[src/rtl/lsu_mem_if_if.sv]
// Data-memory bus between the load/store unit and a word-granular memory.
//   en    : memory enable
//   we    : write enable (write lands on posedge when en=1, we=1)
//   addr  : byte address, word aligned (bits [1:0] are 00)
//   wdata : full-word write data
//   rdata : combinational read data (valid when en=1, we=0)
// master: the load/store unit; slave: the memory.
interface lsu_mem_if_if #(
  parameter int unsigned DATA_ADDR_WIDTH = 32,
  parameter int unsigned DATA_WORD_WIDTH = 32
);
  logic                       en;
  logic                       we;
  logic [DATA_ADDR_WIDTH-1:0] addr;
  logic [DATA_WORD_WIDTH-1:0] wdata;
  logic [DATA_WORD_WIDTH-1:0] rdata;

  modport master (output en, output we, output addr, output wdata, input rdata);
  modport slave  (input en, input we, input addr, input wdata, output rdata);
endinterface

[src/rtl/lsu_mem_if.sv]
// Load/store unit: turns core byte/half/word accesses into word-granular
// memory transactions. Sub-word stores are done as read-modify-write; loads
// get lane extraction plus sign/zero extension.
// Ports:
//   clk_i, rst_ni    : clock, synchronous active-low reset
//   req_i / ready_o  : core request handshake (ready only in IDLE)
//   we_i, size_i     : store flag, access size (00 b, 01 h, 10 w, 11 illegal)
//   unsigned_i       : zero-extend loads when 1
//   addr_i, wdata_i  : byte address, right-aligned store data
//   valid_o          : one-cycle response pulse
//   rdata_o, err_o   : load data / misalign-illegal flag, 0 outside valid_o
//   mem              : data-memory bus (master side)
module lsu_mem_if #(
  parameter int unsigned DATA_ADDR_WIDTH = 32,
  parameter int unsigned DATA_WORD_WIDTH = 32
) (
  input  logic                       clk_i,
  input  logic                       rst_ni,
  input  logic                       req_i,
  output logic                       ready_o,
  input  logic                       we_i,
  input  logic [1:0]                 size_i,
  input  logic                       unsigned_i,
  input  logic [DATA_ADDR_WIDTH-1:0] addr_i,
  input  logic [DATA_WORD_WIDTH-1:0] wdata_i,
  output logic                       valid_o,
  output logic [DATA_WORD_WIDTH-1:0] rdata_o,
  output logic                       err_o,
  lsu_mem_if_if.master               mem
);

  typedef enum logic [2:0] {
    IDLE,
    LOAD,
    RMW_RD,
    WRITE,
    RESP
  } state_e;

  state_e                     state_q;
  logic                       we_q;
  logic [1:0]                 size_q;
  logic                       uns_q;
  logic                       err_q;
  logic [DATA_ADDR_WIDTH-1:0] addr_q;
  logic [DATA_WORD_WIDTH-1:0] wdata_q;
  logic [DATA_WORD_WIDTH-1:0] rdata_q;
  logic [DATA_WORD_WIDTH-1:0] merge_q;

  logic                       misaligned;
  logic [7:0]                 rd_byte;
  logic [15:0]                rd_half;
  logic [DATA_WORD_WIDTH-1:0] ld_ext;
  logic [DATA_WORD_WIDTH-1:0] merge_d;
  logic [DATA_ADDR_WIDTH-1:0] addr_aligned;

  assign addr_aligned = {addr_q[DATA_ADDR_WIDTH-1:2], 2'b00};

  always_comb begin
    misaligned = 1'b0;
    case (size_i)
      2'b00:   misaligned = 1'b0;
      2'b01:   misaligned = addr_i[0];
      2'b10:   misaligned = (addr_i[1:0] != 2'b00);
      default: misaligned = 1'b1;
    endcase
  end

  // Lane select and extension for loads; lane merge for sub-word stores.
  always_comb begin
    rd_byte = mem.rdata[{addr_q[1:0], 3'b000} +: 8];
    rd_half = mem.rdata[{addr_q[1], 4'b0000} +: 16];
    ld_ext  = mem.rdata;
    merge_d = mem.rdata;
    case (size_q)
      2'b00: begin
        ld_ext = uns_q ? {24'h0, rd_byte} : {{24{rd_byte[7]}}, rd_byte};
        merge_d[{addr_q[1:0], 3'b000} +: 8] = wdata_q[7:0];
      end
      2'b01: begin
        ld_ext = uns_q ? {16'h0, rd_half} : {{16{rd_half[15]}}, rd_half};
        merge_d[{addr_q[1], 4'b0000} +: 16] = wdata_q[15:0];
      end
      default: begin
        ld_ext  = mem.rdata;
        merge_d = mem.rdata;
      end
    endcase
  end

  always_ff @(posedge clk_i) begin
    if (!rst_ni) begin
      state_q <= IDLE;
      we_q    <= 1'b0;
      size_q  <= '0;
      uns_q   <= 1'b0;
      err_q   <= 1'b0;
      addr_q  <= '0;
      wdata_q <= '0;
      rdata_q <= '0;
      merge_q <= '0;
    end else begin
      case (state_q)
        IDLE: begin
          if (req_i) begin
            we_q    <= we_i;
            size_q  <= size_i;
            uns_q   <= unsigned_i;
            addr_q  <= addr_i;
            wdata_q <= wdata_i;
            err_q   <= misaligned;
            rdata_q <= '0;
            merge_q <= '0;
            if (misaligned)          state_q <= RESP;
            else if (!we_i)          state_q <= LOAD;
            else if (size_i == 2'b10) state_q <= WRITE;
            else                     state_q <= RMW_RD;
          end
        end
        LOAD: begin
          rdata_q <= ld_ext;
          state_q <= RESP;
        end
        RMW_RD: begin
          merge_q <= merge_d;
          state_q <= WRITE;
        end
        WRITE:   state_q <= RESP;
        RESP:    state_q <= IDLE;
        default: state_q <= IDLE;
      endcase
    end
  end

  assign ready_o = (state_q == IDLE);
  assign valid_o = (state_q == RESP);
  assign rdata_o = valid_o ? rdata_q : '0;
  assign err_o   = valid_o & err_q;

  // Bus is gated by reset combinationally so a reset cycle can never write.
  always_comb begin
    mem.en    = 1'b0;
    mem.we    = 1'b0;
    mem.addr  = '0;
    mem.wdata = '0;
    if (rst_ni) begin
      case (state_q)
        LOAD, RMW_RD: begin
          mem.en   = 1'b1;
          mem.addr = addr_aligned;
        end
        WRITE: begin
          mem.en    = 1'b1;
          mem.we    = 1'b1;
          mem.addr  = addr_aligned;
          mem.wdata = (size_q == 2'b10) ? wdata_q : merge_q;
        end
        default: begin
          mem.en = 1'b0;
        end
      endcase
    end
  end

  logic unused_we;
  assign unused_we = we_q;

endmodule

[src/flat_wrapper.sv]
// flat-port wrapper written by rule: the top's interface ports become plain ports
module lsu_mem_if_flat 
#(
  parameter int unsigned DATA_ADDR_WIDTH = 32,
  parameter int unsigned DATA_WORD_WIDTH = 32
)
  (clk_i, rst_ni, req_i, ready_o, we_i, size_i, unsigned_i, addr_i, wdata_i, valid_o, rdata_o, err_o, mem_en, mem_we, mem_addr, mem_wdata, mem_rdata);
  lsu_mem_if_if #(.DATA_ADDR_WIDTH(DATA_ADDR_WIDTH), .DATA_WORD_WIDTH(DATA_WORD_WIDTH)) mem_i ();
  input  logic clk_i;
  input  logic rst_ni;
  input  logic req_i;
  output logic ready_o;
  input  logic we_i;
  input  logic [1:0] size_i;
  input  logic unsigned_i;
  input  logic [DATA_ADDR_WIDTH-1:0] addr_i;
  input  logic [DATA_WORD_WIDTH-1:0] wdata_i;
  output logic valid_o;
  output logic [DATA_WORD_WIDTH-1:0] rdata_o;
  output logic err_o;
  output wire logic [$bits(mem_i.en)-1:0] mem_en;
  output wire logic [$bits(mem_i.we)-1:0] mem_we;
  output wire logic [$bits(mem_i.addr)-1:0] mem_addr;
  output wire logic [$bits(mem_i.wdata)-1:0] mem_wdata;
  input wire logic [$bits(mem_i.rdata)-1:0] mem_rdata;
  assign mem_en = mem_i.en;
  assign mem_we = mem_i.we;
  assign mem_addr = mem_i.addr;
  assign mem_wdata = mem_i.wdata;
  assign mem_i.rdata = mem_rdata;
  lsu_mem_if #(.DATA_ADDR_WIDTH(DATA_ADDR_WIDTH), .DATA_WORD_WIDTH(DATA_WORD_WIDTH)) u_core (.clk_i(clk_i), .rst_ni(rst_ni), .req_i(req_i), .ready_o(ready_o), .we_i(we_i), .size_i(size_i), .unsigned_i(unsigned_i), .addr_i(addr_i), .wdata_i(wdata_i), .valid_o(valid_o), .rdata_o(rdata_o), .err_o(err_o), .mem(mem_i));
endmodule
[config.mk]
export PLATFORM = ihp-sg13g2
export DESIGN_NAME = lsu_mem_if_flat
export DESIGN_NICKNAME = d
export VERILOG_FILES = /design/src/rtl/lsu_mem_if_if.sv /design/src/rtl/lsu_mem_if.sv /design/src/flat_wrapper.sv
export SDC_FILE = /design/constraint.sdc
export NUM_CORES = 1
export LEC_CHECK = 0
export BUFFER_PORTS_ARGS = -buffer_cell sg13g2_buf_4
export CAP_MARGIN = 20
export CORE_MARGIN = 24
export CORE_UTILIZATION = 55
export CTS_CLUSTER_DIAMETER = 80
export DETAILED_ROUTE_END_ITERATION = 10
export MAX_ROUTING_LAYER = Metal4
export PLACE_DENSITY = 0.85
export REMOVE_ABC_BUFFERS = 1
export SLEW_MARGIN = 20
export SYNTH_ARGS = -nofsm -noshare
export SYNTH_HDL_FRONTEND = slang
export SYNTH_SLANG_ARGS = --single-unit
[constraint.sdc]
create_clock -name clk_i -period 1.2 [get_ports clk_i]
set_input_delay 0.06 -clock clk_i [delete_from_list [all_inputs] [get_ports clk_i]]
set_output_delay 0.06 -clock clk_i [all_outputs]
set_load 0.005 [all_outputs]
==> impl_results.md, run 1 <==
* Final Hold Fails at 0
* Post-synth cell types at 32
* Drt pass-1 iters at 6
* Vias in the first global route at 9392
* Clock skew at 12.6 ps
* Critical path class: reg2out
* Worst min path class: in2reg
* Clock buffer depth at 3
* CP startpoint: u_core.size_q[0]
* R2R Setup Slk at -170 ps
* Max-fanout violation count at 1
* Placed Cells at about 1300
* FMAX at about 730 MHz
* Outcome: finished with violations
* Remaining Overflow, GRT at 0
* Area growth from synthesis to layout at 70.7%
* CP endpoint: mem_wdata[16]
* Initial Util at 0.561
* 1st-iter DRT viols at 1698
* Die span in y at 210 µm
* Pwr dens at ~620 nW/µm²
* Vias at roughly 11000
* Post-Route WL at 63900 µm
* Seq/Total Area, Yosys at 0.459
* Setup ws final at -176 ps
* Tapcell count at 0
* Final instance area at roughly 25000 µm²
* Core Rows at 42
* Layout cell share with drive strength beyond 1 at 0.359
* First-pass GRT wire length at 71300 µm
* Initial antenna violation count at 0
* Area of the mapped netlist at 14400 µm²
* Insertion delay to the later sink of the worst-skew pair at around 380 ps
* Placed cell area at 18500 µm²
* Least-Margin Pin Slew at roughly 290 ps
* Metal3 wire length at 24600 µm
* RSZ-0062 raised after global routing: yes
* Core Region at 25700 µm²
* H-tree depth at 5
* Routed len/inst at 41.4 µm
* Clock root buffer: buf_8
* CP arrival at 1320 ps
* Cells after synthesis at 956
* Crit. End Element: primary output
* Largest net degree at the start of global routing at 17
* Die area at 44000 µm²
* Worst-path maximum fanout at 7
* Width of the chip at between 200 and 250 µm
* Number of max-cap violations at 0
* Most frequent cells in the layout: buf_4, tiehi, dfrbpq_1, buf_8
* Port bufs at roughly 200
* Critical path data required time at 1140 ps
* TritonCTS clock tree: built
* Origin of the critical flop-to-flop path: u_core.state_q[0]
* CP Launch Type: flip-flop
* YS warnings at 1
* Via density at 7.23
* Slew margin rel. at 0.884
* VDD IR-drop max at around 19000 µV
* I/O Pins at around 200
* End of the worst register-to-register path: u_core.size_q[1]
* CTS Sinks at 135
* Leakage at between 400 and 500 nW
* Clock transition at path regs at 30 ps
* Metal4 WL at between 10000 and 15000 µm
* Endpoints failing setup at 211
* Dpl hpwl at 29900 µm
* Most common cell after layout, fill and taps aside: buf_4
* Period minus WS final at 1380 ps
* Antenna diodes at 0
* GRT Total Usage at 0.194
* Final Non-Filler Cells at 1545
* Nets at roughly 1600
* Avg Inst Size Synth at 15.1 µm²
* Detail Route Antenna Nets at 0
* CTS Buf Count at 49
* Final Cycle Share at 1.15
* Post-route DRC at 0
* DRT Metal2 WL at ~29000 µm
* Reg2Reg Depth at 10
* Failing checks: fanout limit, setup timing
* Placer Congestion at 0.709
* Final Max Tran Viols at 0
* Number of synthesized register bits at 135
critical path, stage by stage (launching register included):
cell and delay, ps:
dfrbpq_2 200, buf_8 90, inv_4 30, nand2_2 120
buf_4 140, buf_8 90, nand2_2 60, a21oi_2 100
buf_4 110
worst min-delay path by stage:
| stage | startpoint | end | cells past startpoint |
|---|---|---|---|
| after CTS | req_i | u_core.state_q[1] | 3 |
| final | req_i | u_core.state_q[2] | 3 |
| after global placement | addr_i[26] | u_core.addr_q[26] | 3 |
| after global routing | req_i | u_core.state_q[2] | 3 |
| after detailed placement | addr_i[20] | u_core.addr_q[20] | 3 |
| after floorplan | rst_ni | u_core.err_q | 1 |
through the flow:
stage | setup TNS (ps) | setup slack (ps) | total power [mW] | util | hold slack (ps)
2_1_floorplan | -130020 | -1550 | 7.35 | - | 147
3_3_place_gp | 0 | 99.7 | 8.10 | 0.719 | 233
3_5_place_dp | 0 | 45.1 | 8.15 | 0.719 | 236
4_1_cts | -3500 | -91.4 | 14.2 | 0.877 | 18.2
5_1_grt | -29120 | -218 | 15.6 | 0.957 | 59.2
6_report | -19940 | -176 | 15.3 | 0.957 | 73.6
what timing repair did:
item / CTS / global route
endpoints found under the hold margin: 121 / 0
endpoints found under the setup margin: 98 / 202
resized for setup: 122 / 264
hold buffers: 101 / 0
pin swaps: 25 / 79
setup buffers: 22 / 36
where the power goes:
part           total, mW  internal [mW]  switching [mW]
clock network       5.92           3.97            1.95
logic               2.80           1.39            1.42
registers           6.62           6.44           0.181
routing by layer:
metal / vias to the layer above / GRT usage / part of all wire
Metal5: - / - / 0
Metal2: 5345 / 0.367 / 0.45
Metal3: 1412 / 0.200 / 0.39
Metal1: 4415 / - / -
Metal4: 0 / 0.0132 / 0.16
cells by family after synthesis:
logic type,Yosys count,share of synthesized area
buffers and inverters,126,0.0871
other,2,0.00101
AO/OA/AOI/OAI,269,0.193
flip-flops,135,0.459
multiplexers,14,0.0190
AND/OR/NAND/NOR,410,0.241
sequential cells by signal, indices dropped and copies added, names as in the netlist:
signal,cells
u_core.size_q,2
u_core.wdata_q,32
u_core.err_q,1
u_core.merge_q,32
u_core.addr_q,32
u_core.uns_q,1
u_core.rdata_q,32
u_core.state_q,3
synthesized netlist by cell type, drive strengths merged:
library cell,number,area (µm²)
inv,32,178
a22oi,32,347
dfrbpq,135,6610
nor4,1,21.8
or2,13,118
nor2,15,123
and2,74,671
nor2b,12,109
tielo,1,7.26
a21oi,141,1300
a221oi,29,421
tiehi,1,7.26
buf,94,1080
nor3,3,41.7
nand3,72,653
nand2,185,1360
mux2,13,236
a21o,28,356
mux4,1,38.1
nand2b,23,220
o21ai,39,354
and3,9,114
nand3b,3,38.1
layout make-up:
cell class | count | area [µm²]
Clock buffer | 49 | 1500
Tie cell | 137 | 994
Clock inverter | 7 | 38.1
Multi-Input combinational cell | 693 | 7190
Timing Repair Buffer | 492 | 8030
Fill cell | 382 | 1110
Inverter | 32 | 198
Sequential cell | 135 | 6620
No activity file was read; power rests on OpenSTA's default activity.
==> run 2: changes to the inputs <==
--- a/config.mk
+++ b/config.mk
@@ -8,11 +8,13 @@
 export BUFFER_PORTS_ARGS = -buffer_cell sg13g2_buf_4
 export CAP_MARGIN = 20
 export CORE_MARGIN = 24
-export CORE_UTILIZATION = 55
+export CORE_UTILIZATION = 56
+export CTS_BUF_LIST = sg13g2_buf_8
 export CTS_CLUSTER_DIAMETER = 80
 export DETAILED_ROUTE_END_ITERATION = 10
+export HOLD_SLACK_MARGIN = 0.06
 export MAX_ROUTING_LAYER = Metal4
-export PLACE_DENSITY = 0.85
+export PLACE_DENSITY = 0.86
 export REMOVE_ABC_BUFFERS = 1
 export SLEW_MARGIN = 20
 export SYNTH_ARGS = -nofsm -noshare
==> impl_results.md, run 2 (synthesis gave the netlist of run 1 again) <==
* Outcome: finished with violations
* Failing checks: fanout limit, setup timing
* Insertion delay to the later sink of the worst-skew pair at 300 ps (-80 ps)
* Leakage at 422 nW (-2.3%)
* CP startpoint: u_core.state_q[2]
* Initial antenna violation count at 0 (unchanged)
* Largest net degree at the start of global routing at 17 (unchanged)
* CTS Buf Count at 49 (unchanged)
* Setup ws final at -53.7 ps (+123 ps)
* Pwr Total at 13.2 mW (-14%)
* Most common cell after layout, fill and taps aside: buf_4
* Final Hold Fails at 0 (unchanged)
* Worst-path maximum fanout at 6 (-1)
* Post-Route WL at 47800 µm (-25%)
* Tapcell count at 0 (unchanged)
* Worst hold start: rst_ni
* Metal4 Track Usage GR at 0.0135 (+0.000230)
* Final Max Tran Viols at 0 (unchanged)
* TritonCTS clock tree: built
* Slew margin rel. at 0.911 (+0.0261)
* Placed cell area at 18300 µm² (-0.72%)
* CP arrival at 1190 ps (-130 ps)
* FMAX at 798 MHz (+9.8%)
* Critical path data required time at 1140 ps (about the same)
* Post-route DRC at 0 (unchanged)
* Drt pass-1 iters at 5 (-1)
* Number of max-cap violations at 0 (unchanged)
* Pwr dens at 599 nW/µm² (-4.1%)
* Initial Util at 0.579 (+0.0188)
* Vias at 9453 (-15%)
* CTS Sinks at 135 (unchanged)
* Final instance area at 22100 µm² (-10%)
* Nets at 1604 (-2.4%)
* Max-fanout violation count at 1 (unchanged)
* Core Rows at 41 (-2.4%)
* Port bufs at 201 (unchanged)
* CP Launch Type: flip-flop
* Most frequent cells in the layout: buf_4, nand2_1, tiehi, dfrbpq_1, a21oi_1
* Routed len/inst at 31.7 µm (-23%)
* Dpl hpwl at 30800 µm (+3.0%)
* Antenna diodes at 0 (unchanged)
* Busiest grt layer: Metal2
* Remaining Overflow, GRT at 0 (unchanged)
* Origin of the critical flop-to-flop path: u_core.size_q[1]
* Final Core Density at 0.889 (-0.0678)
* Width of the chip at 208 µm (-0.69%)
* H-tree depth at 5 (unchanged)
* RSZ-0062 raised after global routing: yes
* 1st-iter DRT viols at 769 (-55%)
* I/O Pins at 204 (unchanged)
* Worst min path class: in2reg
* Final Cycle Share at 1.04 (-0.102)
* Least-Margin Pin Slew at 224 ps (-65.5 ps)
* Crit. End Element: primary output
* Via density at 6.28 (-13%)
* Die area at 43400 µm² (-1.4%)
* Endpoints failing setup at 39 (-82%)
* Clock skew at 10.6 ps (-2.03 ps)
* Layout fillers at 687 (+80%)
* Placer Congestion at 0.689 (-2.8%)
* Vias in the first global route at 9219 (-1.8%)
* VDD IR-drop max at 7200 µV (-62%)
* Core Region at 24800 µm² (-3.2%)
* Clock root buffer: buf_8
* Final setup TNS at -796 ps (+19140 ps)
* Clock buffer depth at 3 (unchanged)
* Detail Route Antenna Nets at 0 (unchanged)
* Die span in y at 208 µm (-0.69%)
* GR Util Metal2 at 0.356 (-0.0107)
* First-pass GRT wire length at 68500 µm (-4.0%)
* Critical path class: reg2out
* Layout cell share with drive strength beyond 1 at 0.269 (-0.0897)
* Clock transition at path regs at 20 ps (about the same)
* Metal3 Track Usage GR at 0.203 (+0.00347)
* GRT Total Usage at 0.192 (-0.00183)
* Period minus WS final at 1250 ps (-123 ps)
* Area growth from synthesis to layout at 53.4%
run 2: layout make-up:
| cell class | instances | area, µm² | area share |
|---|---|---|---|
| repair buffers | 453 | 6320 | 0.286 |
| clock buffers | 49 | 1160 | 0.0523 |
| tie cells | 137 | 994 | 0.0450 |
| inverters | 32 | 181 | 0.00821 |
| flip-flops and latches | 135 | 6630 | 0.300 |
| multi-input cells | 693 | 6770 | 0.307 |
| clock inverters | 7 | 38.1 | 0.00173 |
run 2: repair_timing:
action	in CTS	in global routing
pin swaps	8	20
setup buffers	12	7
gates resized for setup	59	92
hold endpoints to repair	120	0
endpoints found under the setup margin	103	157
hold buffers	102	0
run 2: critical path, stage by stage (launching register included):
cell and delay, ps:
dfrbpq_2 190, nand2b_2 120, or2_2 190, buf_8 100, buf_8 80, a21oi_1 90
buf_4 120
run 2: path summary, 6_finish.rpt:
path / end / slack, ps / cells past startpoint
worst min register to register: u_core.rdata_q[2] / 280 / 2
worst max register to register: u_core.merge_q[23] / 0 / 7
worst max-delay path: mem_wdata[14] / -50 / 6
worst min-delay path: u_core.rdata_q[15] / 130 / 3
run 2: power by group:
group	switching, mW	total, mW	internal, mW
clock	1.60	4.60	3.00
combinational	1.07	2.04	0.969
sequential	0.141	6.59	6.45
total	2.82	13.2	10.4
run 2: per-layer routing:
layer   part of all wire  vias to the layer above  wire [µm]
Metal3              0.41                      675      19500
Metal1                 -                     4329          -
Metal4              0.10                        0       4770
Metal2              0.49                     4449      23500
Metal5                 0                        -          0
run 2: through the flow:
step | hold slack, ps | instances | setup WS (ps)
after detailed placement | 237 | 1330 | -10.6
after floorplan | 147 | 997 | -1550
after global routing | 117 | 1506 | -125
after global placement | 233 | 1329 | 102
after CTS | 105 | 1500 | -41.0
final | 131 | 1506 | -53.7
